<file path="config.mk">
export PLATFORM = ihp-sg13g2
export DESIGN_NAME = instr_fetch
export DESIGN_NICKNAME = d
export VERILOG_FILES = /design/src/rtl/instr_fetch.sv
export SDC_FILE = /design/constraint.sdc
export NUM_CORES = 1
export LEC_CHECK = 0
export BUFFER_PORTS_ARGS = -buffer_cell sg13g2_buf_2
export CORE_ASPECT_RATIO = 1.25
export CORE_MARGIN = 22
export CORE_UTILIZATION = 40
export CTS_CLUSTER_SIZE = 7
export DETAILED_ROUTE_END_ITERATION = 8
export HOLD_SLACK_MARGIN = 0.08
export PLACE_DENSITY_LB_ADDON = 0.2
export SKIP_LAST_GASP = 1
export SYNTH_ARGS = -nofsm -noshare
export SYNTH_HDL_FRONTEND = slang
export SYNTH_SLANG_ARGS = --single-unit
</file>
<file path="constraint.sdc">
create_clock -name clk -period 3.39 [get_ports clk]
set_input_delay 0.678 -clock clk [delete_from_list [all_inputs] [get_ports clk]]
set_output_delay 0.678 -clock clk [all_outputs]
set_load 0.02 [all_outputs]
</file>
<file path="src/rtl/instr_fetch.sv">
// Instruction fetch stage: owns the PC, fetches over a ready handshake and holds the word for decode.
// Optional bus-error trapping into a sticky FAULT state is enabled by defining FETCH_ERR_EN.
module instr_fetch #(
  parameter logic [31:0] RESET_PC = 32'h0000_0000
) (
  input  logic        clk,
  input  logic        reset,
  output logic        imem_req,
  output logic [31:0] imem_addr,
  input  logic        imem_ready,
  input  logic [31:0] imem_rdata,
  input  logic        imem_err,
  input  logic        advance,
  input  logic        branch,
  input  logic        jump,
  input  logic        zero,
  output logic [31:0] pc,
  output logic [31:0] pc_plus4,
  output logic [31:0] instr,
  output logic [5:0]  opcode,
  output logic        instr_valid,
  output logic        fetch_fault
);

`ifdef FETCH_ERR_EN
  typedef enum logic [1:0] {FETCH, HOLD, FAULT} state_e;
`else
  typedef enum logic {FETCH, HOLD} state_e;
  logic unused_imem_err;
  assign unused_imem_err = imem_err;
`endif

  localparam logic [31:0] RESET_PC_AL = {RESET_PC[31:2], 2'b00};

  state_e      state_q, state_d;
  logic [31:0] pc_q, pc_d;
  logic [31:0] instr_q, instr_d;
  logic [31:0] br_off;
  logic [31:0] next_pc;

  assign pc_plus4 = pc_q + 32'd4;
  assign br_off   = {{14{instr_q[15]}}, instr_q[15:0], 2'b00};

  // jump outranks branch; both only matter in the advance cycle
  always_comb begin
    if (jump)                next_pc = {pc_plus4[31:28], instr_q[25:0], 2'b00};
    else if (branch && zero) next_pc = pc_plus4 + br_off;
    else                     next_pc = pc_plus4;
  end

  always_comb begin
    state_d = state_q;
    pc_d    = pc_q;
    instr_d = instr_q;
    case (state_q)
      FETCH: begin
        if (imem_ready) begin
`ifdef FETCH_ERR_EN
          if (imem_err) begin
            state_d = FAULT;
          end else begin
            state_d = HOLD;
            instr_d = imem_rdata;
          end
`else
          state_d = HOLD;
          instr_d = imem_rdata;
`endif
        end
      end
      HOLD: begin
        if (advance) begin
          state_d = FETCH;
          pc_d    = next_pc;
        end
      end
      default: ;
    endcase
  end

  always_ff @(posedge clk or posedge reset) begin
    if (reset) begin
      state_q <= FETCH;
      pc_q    <= RESET_PC_AL;
      instr_q <= 32'd0;
    end else begin
      state_q <= state_d;
      pc_q    <= pc_d;
      instr_q <= instr_d;
    end
  end

  // request is gated by reset so an abandoned fetch drops without waiting for a clock
  assign imem_req    = (state_q == FETCH) && !reset;
  assign imem_addr   = pc_q;
  assign pc          = pc_q;
  assign instr       = instr_q;
  assign opcode      = instr_q[31:26];
  assign instr_valid = (state_q == HOLD);
`ifdef FETCH_ERR_EN
  assign fetch_fault = (state_q == FAULT);
`else
  assign fetch_fault = 1'b0;
`endif

endmodule

</file>
==> results of run 1 <==
through the flow:
step	setup slack (ns)	hold WS, ns	total power [mW]	std cells	utilization
detailed placement	0.544	0.315	3.42	1019	0.444
CTS	0.203	0.330	4.44	1037	0.471
global placement	0.542	0.305	3.40	1019	0.444
floorplan	0.828	0.345	2.88	887	-
global route	0.0552	0.334	4.67	1037	0.471
finish	0.274	0.321	4.40	1037	0.471
kinds of logic (layout without fill, tap and decap cells):
| logic type | Yosys count | count (layout) | share of synthesized area |
|---|---|---|---|
| buffers and inverters | 177 | 327 | 0.129 |
| AO/OA/AOI/OAI | 195 | 195 | 0.172 |
| multiplexers | 45 | 45 | 0.0787 |
| XOR/XNOR | 35 | 35 | 0.0456 |
| flip-flops | 63 | 63 | 0.277 |
| AND/OR/NAND/NOR | 365 | 365 | 0.297 |
| other | 1 | 7 | 0.000652 |
sequential cells by signal, summed over array words and instances (netlist names):
| name | count |
|---|---|
| imem_addr | 30 |
| instr | 32 |
| instr_valid | 1 |
critical path: stages (launching register included):
cell      delay (ns)
dfrbpq_1        0.27
nand3_1         0.19
nor3_1          0.13
buf_1           0.17
nand4_1         0.24
nor3_2          0.30
and2_1          0.21
and2_1          0.23
nand3_1         0.17
xnor2_1         0.12
buf_2           0.11
routing by layer:
layer,track usage,vias to the layer above,routed length (um)
Metal5,0,-,0
Metal4,0,0,808
Metal3,0.135,133,12500
Metal2,0.233,3046,16400
Metal1,-,3366,-
layout by cell type, fill, tap and decap left out, types with 9 or more instances in the layout:
master    Yosys  routed
nor3_1       33      33
xnor2_1      31      31
nand2_1      93      93
mux2_1       42      42
nor2b_1       9       9
buf_1        96      89
and2_1       13      13
a22oi_1      20      20
o21ai_1      97      97
nor2_1       66      66
buf_16        0      16
a21oi_1      54      54
buf_2        11     171
or2_1        13      13
nor4_1       17      16
inv_1        47      48
nand4_1      19      19
a221oi_1     15      15
dfrbpq_1     63      63
and3_1       11      11
nand3_1      37      37
nand2b_1     20      20
or4_1         9       9
layout make-up:
type	count	area, sq um
clock inverter	1	5.44
multi-input combinational	640	6620
timing repair buffer	261	2210
fill	1713	14600
clock buffer	17	749
tie	7	50.8
sequential	63	3090
inverter	48	263
final timing paths:
path / startpoint / slack (ns) / end / depth (start not counted)
hold reg to reg: imem_addr[6] / 0.32 / imem_addr[6] / 2
setup / recovery: imem_addr[3] / 0.27 / pc_plus4[31] / 10
max in group asynchronous: reset / 2.15 / instr[12] / 4
setup reg to reg: imem_addr[7] / 0.55 / imem_addr[25] / 16
min in group asynchronous: reset / 0.85 / imem_addr[17] / 3
hold / removal: imem_addr[6] / 0.32 / imem_addr[6] / 2
where the power goes:
group	switching (mW)	internal, mW
Sequential	0.178	1.26
Clock	0.289	0.706
Combinational	1.19	0.768
Total	1.66	2.74
timing repair:
action	in CTS	in global routing
gates resized for setup	0	1
setup endpoints to repair	0	1
setup buffers	0	0
==> results_dict.tcl, run 1 <==
set metrics [dict create \
    tap-cell-count 0 \
    io_pins 177 \
    syn2layout_area_growth_pct 16.6 \
    num_rows 49 \
    yosysSeqAreaShare 0.277 \
    wl_um 29700 \
    arrival_ns 2.44 \
    ys_top_cells_by_count "o21ai_1 (97), buf_1 (96), nand2_1 (93)" \
    dr.pass1.iters 4 \
    grt_pass1_vias 6462 \
    die_h_um 231 \
    violations "fanout limit" \
    vias_per_cell 6.31 \
    grt-ovfl-total 0 \
    rsz0062_at_grt "false" \
    dpl.hpwl_um 24000 \
    dpl_cell_area_sq_mm 0.0122 \
    wire_per_inst_um 28.7 \
    drc_errors 0 \
    critical_path.startpoint_type "flop" \
    syn_inst 881 \
    port_buffers 168 \
    syn-cell-area_sq_mm 0.0111 \
    stdcell_area_sq_mm 0.0130 \
    syn-mean-instance-area_sq_um 12.6 \
    die_x_um 193 \
    timing.fmax_mhz 321 \
    end_kind "output port" \
    finalHoldViolCount 0 \
    antennaDiodeCount 0 \
    grt_max_degree 17 \
    yosys_register_bits 63 \
    synth_top_area_cell "dfrbpq_1" \
    cellPowerDensity_mw_per_mm2 339 \
    grtUsageTotal 0.0894 \
    fin_worst_skew_ns 0.00801 \
    max-slew-margin-rel 0.843 \
    postCtsHoldBufs 0 \
    yosys_warnings 1 \
    yosysUniqueCellTypes 36 \
    power.leakage_nw 974 \
    cts_buffers 17 \
    initial_core_util 0.404 \
    final_max_slew_viol_count 0 \
    clk_path_buf_depth 2 \
    ir_drop_mv 4.77 \
    dieArea_sq_mm 0.0446 \
    clkSlewWorstSetupHoldPaths_ns 0.03 \
    synth_top_area_share 0.277 \
    vias 6545 \
    numClockSinks 63 \
    period_share 0.919 \
    tightest_slew_ns 0.393 \
    core_sq_mm 0.0276 \
    layout.nets 1078 \
    synth_most_common_cell "o21ai_1" \
    drtIter0Drc 375 \
    drive_gt1_frac 0.192 \
    fin_tns_setup_ns 0 \
    status "finished, violations left" \
    antenna_found_initial 0 \
    period_needed_ns 3.12 \
    cts_tree "done" \
    max_cap_viol_count 0 \
    grt_pass1_wl_um 45200 \
    routabilityCongestion 0.543 \
    ys.flop_type "dfrbpq_1" \
    min_path_type "reg -> reg" \
    setup_violations 0 \
    antenna_left 0 \
    crit_required_ns 2.71 \
    drv_fanout 1 \
    htree_num_levels 4 \
    netlist_top_cells_area "dfrbpq_1 (28%), o21ai_1 (7.9%), mux2_1 (6.8%), buf_1 (6.3%), nand2_1 (6.1%)" \
    root_buffer "buf_8" \
    clk_latency_ns 0.30 \
    cp_max_fo 8 \
    crit_type "reg -> out" \
]
Note: power is estimated with default switching activity, not from simulation.
==> run 2: changes to the inputs <==
==> constraint.sdc (replaced) <==
create_clock -name clk -period 2.9 [get_ports clk]
set_input_delay 0.58 -clock clk [delete_from_list [all_inputs] [get_ports clk]]
set_output_delay 0.58 -clock clk [all_outputs]
set_load 0.02 [all_outputs]
==> results_dict.tcl, run 2 (synthesized netlist as in run 1, its figures left out) <==
set metrics [dict create \
    io_pins 177 \
    grt-ovfl-total 0 \
    fin_util 0.476 \
    dr.pass1.iters 5 \
    wl_um 29500 \
    antenna_left 0 \
    core_sq_mm 0.0276 \
    cts_tree "done" \
    drive_gt1_frac 0.194 \
    layout_commonest_cell "buf_2" \
    tightest_slew_ns 0.541 \
    clkSlewWorstSetupHoldPaths_ns 0.03 \
    dpl_cell_area_sq_mm 0.0123 \
    numClockSinks 63 \
    design_power_total_mw 5.17 \
    layout.nets 1093 \
    setup_violations 0 \
    clk_latency_ns 0.30 \
    grt_pass1_vias 6393 \
    min_path_type "reg -> reg" \
    p_sw_frac 0.376 \
    drv_fanout 1 \
    clk_path_buf_depth 2 \
    layout_common_cells "buf_2 (175), buf_1 (100), o21ai_1 (97)" \
    cts_buffers 17 \
    die_h_um 231 \
    port_buffers 168 \
    num_rows 49 \
    grt_pass1_wl_um 44700 \
    period_needed_ns 2.73 \
    grt_max_degree 17 \
    syn2layout_area_growth_pct 17.8 \
    vias 6581 \
    rsz0062_at_grt "true" \
    p_switching_mw 1.94 \
    tap-cell-count 0 \
    finalHoldViolCount 0 \
    die_x_um 193 \
    whs_ns 0.326 \
    fin_worst_skew_ns 0.00510 \
    status "finished, violations left" \
    antenna_found_initial 0 \
    vias_per_cell 6.26 \
    final_max_slew_viol_count 0 \
    crit_required_ns 2.32 \
    drc_errors 0 \
    largest_register_ffs 32 \
    crit_type "reg -> out" \
    power.leakage_nw 955 \
    violations "fanout limit" \
    routabilityCongestion 0.542 \
    dpl.hpwl_um 24200 \
    arrival_ns 2.15 \
    timing.fmax_mhz 367 \
    cellPowerDensity_mw_per_mm2 394 \
    seqPwrFrac 0.322 \
    p_clk_frac 0.226 \
    fin_tns_setup_ns 0 \
    p_comb_frac 0.452 \
    max_cap_viol_count 0 \
    grtUsageTotal 0.0881 \
    max-slew-margin-rel 0.784 \
    postCtsHoldBufs 0 \
    end_kind "output port" \
    initial_core_util 0.404 \
    cp_max_fo 8 \
    p_int_mw 3.23 \
    critical_path.startpoint_type "flop" \
    period_share 0.941 \
    root_buffer "buf_8" \
    antennaDiodeCount 0 \
    htree_num_levels 4 \
    ir_drop_mv 5.23 \
    dieArea_sq_mm 0.0446 \
    stdcell_area_sq_mm 0.0131 \
    wire_per_inst_um 28.1 \
    drtIter0Drc 402 \
]
[run 2: cell count changes in the layout (fill, tap and decap cells not counted)]
cell / delta
buf_8: +1
buf_4: -1
and2_2: +1
buf_2: +4
buf_1: +11
and2_1: -1
[run 2: what timing repair did]
| action | 4_1_cts | 5_1_grt |
|---|---|---|
| gates resized for setup | 1 | 2 |
| setup endpoints to repair | 1 | 8 |
| pin swaps | 1 | 1 |
| setup buffers | 1 | 2 |
[run 2: layout make-up]
class | count | area (sq um)
Multi-Input combinational cell | 640 | 6630
Clock inverter | 1 | 5.44
Inverter | 48 | 263
Timing Repair Buffer | 276 | 2340
Sequential cell | 63 | 3090
Tie cell | 7 | 50.8
Fill cell | 1760 | 14400
Clock buffer | 17 | 749
[run 2: metal layers]
layer | wire, um | share of wire | vias to the layer above | GRT usage
Metal4 | 865 | 0.029 | 4 | 0.000591
Metal3 | 12400 | 0.42 | 144 | 0.133
Metal1 | - | - | 3403 | -
Metal2 | 16200 | 0.55 | 3030 | 0.228
Metal5 | 7 | 0.00024 | - | 0
[run 2: worst max-delay path: stages (launching register included)]
cell      delay (ns)
dfrbpq_1        0.27
inv_1           0.16
nor4_2          0.25
nand4_1         0.15
buf_2           0.11
nor3_2          0.13
and2_1          0.19
and2_2          0.20
nand3_1         0.16
xnor2_1         0.13
buf_2           0.11
[run 2: per-stage QoR]
step	cells	setup slack (ns)
2_1_floorplan	887	0.436
3_3_place_gp	1031	0.260
3_5_place_dp	1031	0.235
4_1_cts	1050	0.0294
5_1_grt	1052	-0.00501
6_report	1052	0.172
[run 2: final timing paths]
check | slack, ns | start | cells after the start | endpoint
setup reg to reg | 0.28 | imem_addr[2] | 16 | imem_addr[30]
max in group asynchronous | 1.76 | reset | 4 | imem_addr[29]
setup / recovery | 0.17 | imem_addr[11] | 10 | pc_plus4[31]
min in group asynchronous | 0.57 | reset | 2 | instr[2]
hold reg to reg | 0.33 | imem_addr[31] | 1 | imem_addr[31]
hold / removal | 0.33 | imem_addr[31] | 1 | imem_addr[31]
[run 2: power groups by stage]
stage | clock network [mW] | registers (mW) | logic (mW)
floorplan | 0 | 1.72 | 1.64
global placement | 0 | 1.68 | 2.33
detailed placement | 0 | 1.68 | 2.34
CTS | 1.19 | 1.67 | 2.35
global route | 1.22 | 1.71 | 2.57
finish | 1.17 | 1.66 | 2.34
==> run 3: changes to the inputs <==
--- a/config.mk
+++ b/config.mk
@@ -8,7 +8,7 @@
 export BUFFER_PORTS_ARGS = -buffer_cell sg13g2_buf_2
 export CORE_ASPECT_RATIO = 1.25
 export CORE_MARGIN = 22
-export CORE_UTILIZATION = 40
+export CORE_UTILIZATION = 32
 export CTS_CLUSTER_SIZE = 7
 export DETAILED_ROUTE_END_ITERATION = 8
 export HOLD_SLACK_MARGIN = 0.08
==> results_dict.tcl, run 3 (synthesized netlist as in run 1, its figures left out) <==
set metrics [dict create \
    routabilityCongestion 0.540 \
    dr.pass1.iters 5 \
    layout_commonest_cell "buf_2" \
    clk_latency_ns 0.30 \
    finalHoldViolCount 0 \
    numClockSinks 63 \
    end_kind "output port" \
    num_rows 55 \
    violations "fanout limit" \
    ir_drop_mv 4.66 \
    design_power_total_mw 5.21 \
    crit_type "reg -> out" \
    status "finished, violations left" \
    htree_num_levels 4 \
    period_share 0.920 \
    wire_per_inst_um 29.6 \
    drv_fanout 1 \
    grt-ovfl-total 0 \
    crit_required_ns 2.32 \
    cts_tree "done" \
    cts_buffers 17 \
    vias 6504 \
    setup_violations 0 \
    root_buffer "buf_8" \
    port_buffers 168 \
    route.metal3.wl_um 13800 \
    grt_max_degree 17 \
    drive_gt1_frac 0.196 \
    io_pins 177 \
    max-slew-margin-rel 0.758 \
    antenna_found_initial 0 \
    path_buf_inv 3 \
    arrival_ns 2.09 \
    wl_um 31300 \
    top_layer "Metal4" \
    final_max_slew_viol_count 0 \
    antennaDiodeCount 0 \
    min_path_type "reg -> reg" \
    core_sq_mm 0.0346 \
    cp_cell_sequence "nand3_1 > nor3_1 > buf_4 > nand4_1 > buf_2 > nor3_2 > and2_1 > and2_2 > nand3_1 > xnor2_1 > buf_2" \
    period_needed_ns 2.67 \
    crit_slowest_cell "dfrbpq_1" \
    grt_pass1_wl_um 47200 \
    layout.nets 1097 \
    critical_path.startpoint_type "flop" \
    tightest_slew_ns 0.607 \
    antenna_left 0 \
    critPathMaxStageDelay_ns 0.23 \
    max_cap_viol_count 0 \
    dieArea_sq_mm 0.0533 \
    clkSlewWorstSetupHoldPaths_ns 0.03 \
    initial_core_util 0.322 \
    drc_errors 0 \
    layout_common_cells "buf_2 (173), buf_1 (102), o21ai_1 (97)" \
    tap-cell-count 0 \
    grt_pass1_vias 6532 \
    power.leakage_nw 1390 \
    vias_per_cell 6.16 \
    clk_path_buf_depth 2 \
    die_h_um 253 \
    syn2layout_area_growth_pct 18.3 \
    largest_register_ffs 32 \
    timing.fmax_mhz 375 \
    wl_metal4_um 895 \
    drtIter0Drc 316 \
    whs_ns 0.313 \
    dpl.hpwl_um 25600 \
    fin_worst_skew_ns 0.0111 \
    wl_metal2_um 16500 \
    crit_family "simple AND/OR/NAND/NOR gates" \
    cp_max_fo 8 \
    grtUsageTotal 0.0785 \
    cellPowerDensity_mw_per_mm2 395 \
    die_x_um 211 \
]
## run 3: cell types whose count changed in the layout (fill, tap and decap cells not counted)
cell and delta:
buf_2 -2, buf_1 +2, dfrbpq_1 -1, buf_4 +3
dfrbpq_2 +1, buf_8 +1
## run 3: worst register-to-register path, delay by kind of cell, from the launching register on
family	cells	stage delay, ns
multiplexers	1	0.17
AO/OA/AOI/OAI	3	0.38
XOR/XNOR	1	0.22
buffers and inverters	6	0.63
AND/OR/NAND/NOR	6	0.85
flip-flops	1	0.23
## run 3: through the flow
step           setup TNS [ns]   util  cells  worst slack [ns]  area, sq um
3_5_place_dp                0  0.357   1034             0.277        12400
5_1_grt              -0.00636  0.381   1056          -0.00636        13200
6_report                    0  0.381   1056             0.233        13200
2_1_floorplan               0      -    887             0.436        11200
4_1_cts                     0  0.379   1053           0.00389        13100
3_3_place_gp                0  0.357   1034             0.284        12400
## run 3: report_power, final
group          internal, mW  switching [mW]
Sequential             1.48           0.189
Clock                 0.826           0.342
Combinational         0.938            1.44
## run 3: routing by layer
| metal | GRT usage | vias up |
|---|---|---|
| Metal5 | 0 | - |
| Metal4 | 0.00165 | 0 |
| Metal3 | 0.124 | 133 |
| Metal2 | 0.197 | 2971 |
| Metal1 | - | 3400 |
## run 3: area by class of cell
type | count | area (sq um)
fillers | 2325 | 21400
multi-input cells | 640 | 6630
flip-flops and latches | 63 | 3090
repair buffers | 280 | 2400
clock buffers | 17 | 749
inverters | 48 | 263
tie cells | 7 | 50.8
clock inverters | 1 | 5.44
## run 3: worst paths after layout
check,start,end,slack [ns],cells after the start
worst min-delay path,imem_addr[31],imem_addr[31],0.31,1
worst max-delay path,imem_addr[2],pc_plus4[31],0.23,11
max in group asynchronous,reset,imem_addr[25],1.66,4
min in group asynchronous,reset,instr[6],0.67,2
worst min register to register,imem_addr[31],imem_addr[31],0.31,1
worst max register to register,imem_addr[2],imem_addr[25],0.29,17
## run 3: what timing repair did
| item | CTS | global route |
|---|---|---|
| cloned | 0 | 0 |
| setup buffers | 1 | 3 |
| resized for setup | 0 | 5 |
| pin swaps | 2 | 3 |
| setup endpoints to repair | 2 | 9 |
| hold buffers | 0 | 0 |
